<file path="src/rtl/input_conditioner.sv">
// input_conditioner: per-channel synchroniser, polarity correction, counter
// debouncer, registered rise/fall pulses and optional held-key auto-repeat.
// Outputs are clean active-high levels plus single-cycle event pulses.
module input_conditioner #(
  parameter int                     CHANNELS        = 4,
  parameter int                     SYNC_STAGES     = 2,
  parameter int                     DEBOUNCE_CYCLES = 4,
  parameter int                     REPEAT_DELAY    = 0,
  parameter int                     REPEAT_PERIOD   = 1,
  parameter logic [CHANNELS-1:0]    INVERT          = {CHANNELS{1'b0}}
) (
  input  logic                clk,
  input  logic                reset,
  input  logic [CHANNELS-1:0] raw_in,
  output logic [CHANNELS-1:0] level,
  output logic [CHANNELS-1:0] rise,
  output logic [CHANNELS-1:0] fall,
  output logic [CHANNELS-1:0] press
);

  // Debounce counter never has to hold more than DEBOUNCE_CYCLES-1.
  localparam int CW = (DEBOUNCE_CYCLES > 1) ? $clog2(DEBOUNCE_CYCLES) : 1;
  localparam logic [CW-1:0] CNT_MAX = CW'(DEBOUNCE_CYCLES - 1);

  // Repeat counter sized for the longer of the two repeat intervals.
  localparam int RMAX = (REPEAT_DELAY > REPEAT_PERIOD) ? REPEAT_DELAY : REPEAT_PERIOD;
  localparam int RW   = (RMAX > 1) ? $clog2(RMAX) : 1;

  // Auto-repeat phase: waiting for the initial delay, or repeating at the period.
  typedef enum logic {
    PH_DELAY  = 1'b0,
    PH_PERIOD = 1'b1
  } phase_t;

  // Synchroniser chain, one vector per stage. Reset loads INVERT so that the
  // corrected value s is 0 ("released") right after reset.
  logic [CHANNELS-1:0] sync_q [SYNC_STAGES];
  logic [CHANNELS-1:0] s;

  logic [CW-1:0]       cnt_q [CHANNELS];
  logic [CW-1:0]       cnt_d [CHANNELS];
  logic [CHANNELS-1:0] level_d;
  logic [CHANNELS-1:0] rise_d;
  logic [CHANNELS-1:0] fall_d;
  logic [CHANNELS-1:0] rep_d;

  // Shift raw inputs through the synchroniser chain.
  always_ff @(posedge clk or posedge reset) begin
    if (reset) begin
      for (int k = 0; k < SYNC_STAGES; k++) sync_q[k] <= INVERT;
    end else begin
      sync_q[0] <= raw_in;
      for (int k = 1; k < SYNC_STAGES; k++) sync_q[k] <= sync_q[k-1];
    end
  end

  assign s = sync_q[SYNC_STAGES-1] ^ INVERT;

  // Debounce next-state: count consecutive cycles where s differs from level.
  always_comb begin
    level_d = level;
    for (int i = 0; i < CHANNELS; i++) begin
      cnt_d[i] = '0;
      if (s[i] != level[i]) begin
        if (cnt_q[i] == CNT_MAX) begin
          level_d[i] = s[i];
        end else begin
          cnt_d[i] = cnt_q[i] + CW'(1);
        end
      end
    end
  end

  assign rise_d = level_d & ~level;
  assign fall_d = ~level_d & level;

  // Debounce counters, level and the registered event pulses.
  always_ff @(posedge clk or posedge reset) begin
    if (reset) begin
      for (int i = 0; i < CHANNELS; i++) cnt_q[i] <= '0;
      level <= '0;
      rise  <= '0;
      fall  <= '0;
      press <= '0;
    end else begin
      for (int i = 0; i < CHANNELS; i++) cnt_q[i] <= cnt_d[i];
      level <= level_d;
      rise  <= rise_d;
      fall  <= fall_d;
      press <= rise_d | rep_d;
    end
  end

  generate
    if (REPEAT_DELAY > 0) begin : g_repeat
      localparam logic [RW-1:0] DLY_M1 = RW'(REPEAT_DELAY - 1);
      localparam logic [RW-1:0] PER_M1 = RW'(REPEAT_PERIOD - 1);

      phase_t        phase_q [CHANNELS];
      phase_t        phase_d [CHANNELS];
      logic [RW-1:0] rcnt_q  [CHANNELS];
      logic [RW-1:0] rcnt_d  [CHANNELS];

      // Repeat phase and counter registers.
      always_ff @(posedge clk or posedge reset) begin
        if (reset) begin
          for (int i = 0; i < CHANNELS; i++) begin
            phase_q[i] <= PH_DELAY;
            rcnt_q[i]  <= '0;
          end
        end else begin
          for (int i = 0; i < CHANNELS; i++) begin
            phase_q[i] <= phase_d[i];
            rcnt_q[i]  <= rcnt_d[i];
          end
        end
      end

      // Repeat next-state. The pulse is gated by level_d so a repeat slot that
      // lands on the release edge is dropped: no press accompanies a fall.
      always_comb begin
        for (int i = 0; i < CHANNELS; i++) begin
          rep_d[i]   = 1'b0;
          rcnt_d[i]  = '0;
          phase_d[i] = PH_DELAY;
          if (level[i]) begin
            if (rcnt_q[i] == ((phase_q[i] == PH_DELAY) ? DLY_M1 : PER_M1)) begin
              rep_d[i]   = level_d[i];
              phase_d[i] = PH_PERIOD;
            end else begin
              rcnt_d[i]  = rcnt_q[i] + RW'(1);
              phase_d[i] = phase_q[i];
            end
          end
        end
      end
    end else begin : g_no_repeat
      assign rep_d = '0;
    end
  endgenerate

endmodule
</file>
<file path="config.mk">
export PLATFORM = ihp-sg13g2
export DESIGN_NAME = input_conditioner
export DESIGN_NICKNAME = d
export VERILOG_FILES = /design/src/rtl/input_conditioner.sv
export SDC_FILE = /design/constraint.sdc
export NUM_CORES = 1
export LEC_CHECK = 0
export ABC_AREA = 1
export BUFFER_PORTS_ARGS = -buffer_cell sg13g2_buf_2
export CAP_MARGIN = 30
export CORE_AREA = 24 24 87 90
export CTS_BUF_LIST = sg13g2_buf_8
export DETAILED_ROUTE_END_ITERATION = 12
export DIE_AREA = 0 0 111 114
export GPL_TIMING_DRIVEN = 0
export PLACE_DENSITY = 0.72
export SLEW_MARGIN = 40
export SYNTH_ARGS = -nofsm -noshare
export SYNTH_HDL_FRONTEND = slang
export SYNTH_SLANG_ARGS = --single-unit
</file>
<file path="constraint.sdc">
create_clock -name clk -period 0.9 [get_ports clk]
set_input_delay 0.09 -clock clk [delete_from_list [all_inputs] [get_ports clk]]
set_output_delay 0.09 -clock clk [all_outputs]
set_load 0.01 [all_outputs]
</file>
<file path="ihp-sg13g2_excerpts/config.mk">
# Some lines of ihp-sg13g2/config.mk
# A value set with ?= is a default, which the design's own settings replace.
export DONT_USE_CELLS += \
sg13g2_lgcp_1 \
sg13g2_sighold \
sg13g2_slgcp_1 \
sg13g2_dfrbp_2
export CORE_MARGIN ?= 17.5
export PLACE_DENSITY ?= 0.65
export MIN_ROUTING_LAYER    ?= Metal2
export MAX_ROUTING_LAYER    ?= Metal5
</file>
<file path="ihp-sg13g2_excerpts/tech.lef">
# Some lines of ihp-sg13g2/lef/sg13g2_tech.lef
LAYER Metal1
  TYPE ROUTING ;
  DIRECTION HORIZONTAL ;
  PITCH 0.42 ;
  WIDTH 0.16 ;
END Metal1
LAYER Metal2
  TYPE ROUTING ;
  DIRECTION VERTICAL ;
  PITCH 0.48 ;
  WIDTH 0.20 ;
END Metal2
LAYER Metal3
  TYPE ROUTING ;
  DIRECTION HORIZONTAL ;
  PITCH 0.42 ;
  WIDTH 0.20 ;
END Metal3
LAYER Metal4
  TYPE ROUTING ;
  DIRECTION VERTICAL ;
  PITCH 0.48 ;
  WIDTH 0.20 ;
END Metal4
LAYER Metal5
  TYPE ROUTING ;
  DIRECTION HORIZONTAL ;
  PITCH 0.42 ;
  WIDTH 0.20 ;
END Metal5
# Some lines of ihp-sg13g2/lef/sg13g2_stdcell.lef
SITE CoreSite
  CLASS CORE ;
  SIZE 0.48 BY 3.78 ;
END CoreSite
</file>
<file path="ihp-sg13g2_excerpts/setRC.tcl">
# Some lines of ihp-sg13g2/setRC.tcl
# kohm/um and pF/um, for estimates until the routed wires are extracted.
set_layer_rc -layer Metal2 -resistance 2.53519E-03 -capacitance 1.69121E-04
set_layer_rc -layer Metal3 -resistance 1.54329E-03 -capacitance 1.82832E-04
set_layer_rc -layer Metal4 -resistance 6.31424E-04 -capacitance 1.66454E-04
set_layer_rc -layer Metal5 -resistance 6.84051E-04 -capacitance 8.57431E-05
set_wire_rc -signal -resistance 2.07259E-03 -capacitance 1.73072E-04
set_wire_rc -clock -resistance 2.48603E-03 -capacitance 1.44812E-04
</file>
<file path="ihp-sg13g2_excerpts/cells.lib">
/* Excerpt of the cell library that the flow read, with its values unchanged. It holds, for a
   selection of cell families, the type with the most total area after synthesis. It also covers
   part of the worst setup path after synthesis. Delay tables are given for some arcs of that path.
   Of an arc's conditions, only those that set its delay on the path are kept. The other tables are
   samples, cut to their first index points. Everything else is left out. */
/* ihp-sg13g2/lib/sg13g2_stdcell_typ_1p20V_25C.lib */
library (sg13g2_stdcell_typ_1p20V_25C) {
  delay_model : table_lookup;
  capacitive_load_unit (1,pf);
  leakage_power_unit : "1pW";
  time_unit : "1ns";
  voltage_unit : "1V";
  input_threshold_pct_fall : 50;
  input_threshold_pct_rise : 50;
  nom_temperature : 25;
  nom_voltage : 1.2;
  output_threshold_pct_fall : 50;
  output_threshold_pct_rise : 50;
  slew_lower_threshold_pct_fall : 20;
  slew_lower_threshold_pct_rise : 20;
  slew_upper_threshold_pct_fall : 80;
  slew_upper_threshold_pct_rise : 80;
  operating_conditions (sg13g2_stdcell_typ_1p20V_25C) {
    process : 1;
    temperature : 25;
    voltage : 1.2;
  }
  power_lut_template (POWER_7x7ds1) {
    variable_1 : input_transition_time;
    variable_2 : total_output_net_capacitance;
  }
  lu_table_template (TIMING_DELAY_7x7ds1) {
    variable_1 : input_net_transition;
    variable_2 : total_output_net_capacitance;
  }
  power_lut_template (passive_POWER_7x1ds1) {
    variable_1 : input_transition_time;
  }
  cell (sg13g2_dfrbpq_1) {
    area : 48.9888;
    cell_leakage_power : 510.516;
    pin (Q) {
      direction : "output";
      function : "IQ";
      timing () {
        related_pin : "CLK";
        timing_sense : non_unate;
        timing_type : rising_edge;
        cell_rise (TIMING_DELAY_7x7ds1) {
          index_1 ("0.0186, 0.0966, 0.174, 0.3294, 0.6408, 1.263, 2.5074");
          index_2 ("0.001, 0.0234, 0.039, 0.0648, 0.108, 0.18, 0.3");
          values ( \
            "0.156312, 0.221556, 0.264872, 0.336742, 0.456284, 0.655461, 0.98727", \
            "0.193883, 0.259702, 0.303134, 0.374646, 0.494267, 0.693571, 1.02603", \
            "0.219552, 0.28525, 0.328671, 0.400172, 0.519756, 0.718981, 1.05283", \
            "0.258003, 0.323679, 0.367198, 0.438686, 0.558207, 0.75734, 1.0894", \
            "0.313349, 0.378983, 0.422406, 0.494019, 0.613563, 0.812697, 1.14462", \
            "0.389671, 0.455303, 0.498808, 0.570266, 0.689911, 0.889149, 1.22102", \
            "0.492522, 0.55849, 0.601935, 0.673454, 0.793027, 0.992345, 1.32417" \
          );
        }
      }
    }
    pin (CLK) {
      direction : "input";
      capacitance : 0.00276968;
      internal_power () {
        rise_power (passive_POWER_7x1ds1) {
          index_1 ("0.0186, 0.0966");
          values ( \
            "0.0110468, 0.0106605" \
          );
        }
      }
    }
    pin (D) {
      direction : "input";
      capacitance : 0.00141962;
    }
    pin (RESET_B) {
      direction : "input";
      capacitance : 0.00508666;
    }
    ff (IQ,IQN) {
      clear : "RESET_B'";
      clocked_on : "CLK";
      next_state : "D";
    }
  }
  cell (sg13g2_nand2_1) {
    area : 7.2576;
    cell_leakage_power : 81.2456;
    pin (Y) {
      direction : "output";
      function : "!(A*B)";
    }
    pin (A) {
      direction : "input";
      capacitance : 0.00288593;
    }
    pin (B) {
      direction : "input";
      capacitance : 0.00297812;
    }
  }
  cell (sg13g2_nor3_1) {
    area : 9.072;
    cell_leakage_power : 95.0841;
    pin (Y) {
      direction : "output";
      function : "!(A+B+C)";
    }
    pin (A) {
      direction : "input";
      capacitance : 0.00301098;
    }
    pin (B) {
      direction : "input";
      capacitance : 0.00302226;
    }
    pin (C) {
      direction : "input";
      capacitance : 0.00289876;
    }
  }
  cell (sg13g2_xnor2_1) {
    area : 14.5152;
    cell_leakage_power : 194.767;
    pin (Y) {
      direction : "output";
      function : "!(A^B)";
      timing () {
        related_pin : "A";
        timing_sense : positive_unate;
        timing_type : combinational;
        when : "B";
        cell_rise (TIMING_DELAY_7x7ds1) {
          index_1 ("0.0186, 0.0966, 0.174, 0.3294, 0.6408, 1.263, 2.5074");
          index_2 ("0.001, 0.0234, 0.039, 0.0648, 0.108, 0.18, 0.3");
          values ( \
            "0.0729248, 0.140903, 0.184162, 0.255574, 0.375121, 0.574498, 0.906366", \
            "0.10391, 0.172873, 0.216345, 0.287862, 0.407449, 0.606753, 0.939012", \
            "0.125105, 0.195179, 0.238819, 0.31038, 0.43007, 0.62939, 0.961544", \
            "0.155739, 0.228027, 0.271689, 0.343391, 0.463161, 0.66248, 0.994477", \
            "0.198068, 0.277419, 0.320882, 0.392566, 0.512153, 0.711541, 1.04369", \
            "0.25358, 0.345386, 0.390384, 0.462101, 0.581458, 0.78095, 1.11214", \
            "0.325783, 0.438232, 0.486742, 0.560578, 0.68154, 0.882217, 1.21422" \
          );
        }
      }
      internal_power () {
        related_pin : "B";
        rise_power (POWER_7x7ds1) {
          index_1 ("0.0186, 0.0966");
          index_2 ("0.001, 0.0234, 0.039");
          values ( \
            "0.00795466, 0.0079216, 0.00774113", \
            "0.00761747, 0.00777512, 0.00773681" \
          );
        }
      }
    }
    pin (A) {
      direction : "input";
      capacitance : 0.00562179;
    }
    pin (B) {
      direction : "input";
      capacitance : 0.00508831;
    }
  }
}
</file>
After elaboration in Yosys (flattened, before gate mapping) --
Cells that the tools add are included.
Word-level totals: register bits after elaboration 28, bits of input ports 6, output and inout port bits 16
Operators by class: add/sub/neg operators 4, equality and inequality tests 8, multiplexer cells 16, bitwise operators 4
Operators with widths (number):
- $mux W2 | 8
- $add A2 B1 Y2 const B | 4
- $and A4 B4 Y4 | 2
- $eq A2 B2 Y1 const B | 4
- $mux W1 | 8
- $not A4 Y4 | 2
- $ne A1 B1 Y1 | 4

Depth between registers and ports, before layout --
depth in word-level cells 5, mapped depth 3, depth with buffers taken out 3

Least setup slack after synthesis --
OpenSTA, ideal clock, no wires.
kind register to register, from register level[3], to register cnt_q[1] (netlist bit), setup time 0.121 ns, arrival 0.388 ns, slack 0.391 ns, cell stages (with the launch flop) 3, path buffers 0, period minus slack after synthesis 0.509 ns, cell sequence dfrbpq_1 -> xnor2_1 -> nor2_1
RTL lines:
- from (decl) | line 15 | output logic [CHANNELS-1:0] level,
- from (signal assigned) | line 87 | level <= level_d;
- to (decl) | line 40 | logic [CW-1:0] cnt_q [CHANNELS];

Final worst setup path --
from register level[0], to output port level[0]
No word-level cell between the ends.

Use of the excerpt's cells after synthesis --
Instances and area:
- dfrbpq_1 | number 28, area 1371.7 um2
- xnor2_1 | number 8, area 116.1 um2
- nor3_1 | number 8, area 72.6 um2
- nand2_1 | number 8, area 58.1 um2
- other types (5) | number 29, area 215.9 um2
- total | number 81, area 1834.4 um2

Cell delays on the worst setup path before layout --
OpenSTA, ideal clock, no wires.
Start of the path: kind register to register, clock arrival at the launching flip-flop 0.0000 ns
Arcs:
- dfrbpq_1 | arc CLK -> Q, edges rise -> rise, input slew 0.0000 ns, output load 0.0246 pF, cell delay 0.2159 ns, output arrival 0.2159 ns
- xnor2_1 | arc A -> Y, edges rise -> rise, input slew 0.1081 ns, output load 0.0060 pF, cell delay 0.1225 ns, output arrival 0.3384 ns
- nor2_1 | arc A -> Y, edges rise -> fall, input slew 0.0865 ns, output load 0.0014 pF, cell delay 0.0494 ns, output arrival 0.3878 ns
End of the path: arrival 0.3878 ns, data required time 0.7790 ns, slack 0.3912 ns

==> results.sh <==
export IMPL_routed_via_density=5.01
export IMPL_max_stage_delay_ps=230
export IMPL_final_common_cell="dfrbpq_1"
export IMPL_drt_iter0_drc=26
export IMPL_numCtsBuffers=5
export IMPL_skew_ps=0.806
export IMPL_syn_area_um2=1830
export IMPL_ys_types=9
export IMPL_clock_latency_ps=140
export IMPL_io_pins=22
export IMPL_clk_pin_slew_worst_paths_ps=30
export IMPL_regArea_um2=1370
export IMPL_die_area_um2=12700
export IMPL_hold_class="in2reg"
export IMPL_grt_max_degree=9
export IMPL_drt_wirelength_per_cell_um=21.2
export IMPL_num_nets_final=120
export IMPL_worst_slack_ps=326
export IMPL_antenna_found_initial=0
export IMPL_io_buffers=21
export IMPL_h_tree_depth=2
export IMPL_diodes=0
export IMPL_dp_hpwl_mm=1.88
export IMPL_hold_viol=0
export IMPL_fp_dieW_um=111
export IMPL_detail_route_drc_violations=0
export IMPL_critPathArrivalTime_ps=480
export IMPL_cts_setup_buffers=0
export IMPL_p_leak_nw=113
export IMPL_core_area_um2=3800
export IMPL_path_max_fanout=5
export IMPL_cts_resized_gates=0
export IMPL_tns_ps=0
export IMPL_syn_to_final_growth_pct=18.8
export IMPL_overflow=0
export IMPL_p_per_area_nw_per_um2=1500
export IMPL_layout_common_cells="28 x dfrbpq_1, 21 x buf_2, 9 x inv_1, 9 x buf_1"
export IMPL_grt_pass1_wl_mm=3.89
export IMPL_cp_cell_sequence="buf_2"
export IMPL_ir_drop_uv=8520
export IMPL_ys_ff_latch=28
export IMPL_start_util=0.482
export IMPL_max_cap_violations=0
export IMPL_placed_area_um2=2060
export IMPL_rsz0062_at_grt="no"
export IMPL_drv_slew=0
export IMPL_taps=0
export IMPL_multiInputGateArea_um2=385
export IMPL_cp_end_kind="output port"
export IMPL_slowest_stage="dfrbpq_1"
export IMPL_worst_setup_path_start_kind="flop"
export IMPL_min_period_ps=574
export IMPL_crit_required_ps=810
export IMPL_setup_worst_path_class="reg2out"
export IMPL_hold_slack_ps=35.3
export IMPL_tritoncts="built"
export IMPL_vias=561
export IMPL_grt_usage=0.0293
export IMPL_place_gp_congestion=0.519
export IMPL_cp_num_buf_inv=1
export IMPL_max_slew_margin_rel=0.912
export IMPL_drive_gt1_frac=0.268
export IMPL_seq_area_frac_synth=0.748
export IMPL_worst_pin_slew_ps=221
export IMPL_grt_pass1_vias=622
export IMPL_wirelength_mm=2.38
export IMPL_setup_viol_count_final=0
export IMPL_dr_pass1_iters=2
export IMPL_synthCells=81
export IMPL_cts_sinks=28
export IMPL_cts_root_buf="buf_8"
export IMPL_drv_fanout=0
export IMPL_placementRows=16
export IMPL_status="finished clean"
export IMPL_die_h_um=114
export IMPL_yosys_warnings=1
export IMPL_avgSynthCellArea_um2=22.6
export IMPL_fin_crit_sh=0.638
export IMPL_critPathTopFamily="flip-flops"
export IMPL_ant_nets=0
export IMPL_nFillCells=203
export IMPL_clk_path_buf_depth=2
export IMPL_max_freq_mhz=1740
export IMPL_dp_slack_ps=212
export IMPL_syn_nets=87
export IMPL_ctsHoldBuffers=0
export IMPL_stdcell_area_um2=2180
[final cells by class]
| cell class | instances | area share |
|---|---|---|
| multi-input cells | 40 | 0.177 |
| repair buffers | 26 | 0.104 |
| flip-flops and latches | 28 | 0.629 |
| clock buffers | 5 | 0.0541 |
| plain buffers | 4 | 0.0133 |
| inverters | 9 | 0.0225 |
[where the power goes]
| group | internal [mW] | switching, mW |
|---|---|---|
| combinational | 0.202 | 0.193 |
| sequential | 2.03 | 0.164 |
| clock | 0.410 | 0.264 |
| total | 2.65 | 0.620 |
[registers in the layout, indices dropped and copies added (netlist names)]
name / count
sync_q: 4
s: 4
cnt_q: 8
fall: 4
level: 4
press: 4
[cells in the mapped netlist]
cell type  instances  area share
nor2_1             8       0.032
inv_1              9       0.027
buf_1              4       0.016
nor3_1             8       0.040
nand2_2            4       0.024
dfrbpq_1          28        0.75
xnor2_1            8       0.063
nand3_1            4       0.020
nand2_1            8       0.032
[path summary, 6_finish.rpt]
kind,end,cells past startpoint,slack (ps),startpoint
max,level[0],1,330,level[0]
min,sync_q[7],1,40,raw_in[3]
max reg2reg,cnt_q[1],2,360,level[3]
min reg2reg,s[2],0,190,sync_q[6]
max in group asynchronous,press[0],4,370,reset
min in group asynchronous,level[3],4,430,reset
[per-stage QoR]
step	utilization	std cells	total power [mW]
after floorplan	-	81	2.44
after global placement	0.532	102	2.58
after detailed placement	0.542	107	2.62
after CTS	0.573	112	3.30
after global routing	0.573	112	3.42
final	0.573	112	3.27
[metal layers]
layer | routed length (um) | share of wire | track usage
Metal2 | 1310 | 0.55 | 0.0721
Metal3 | 1070 | 0.45 | 0.0483
Metal4 | 0 | 0 | 0
Metal5 | 0 | 0 | 0
[kinds of logic after synthesis]
logic type	synth area share
and+or+nand+nor	0.146
xor gates and xnor gates	0.0633
buffers and inverters	0.0425
DFF	0.748
No activity file was read; power rests on OpenSTA's default activity.
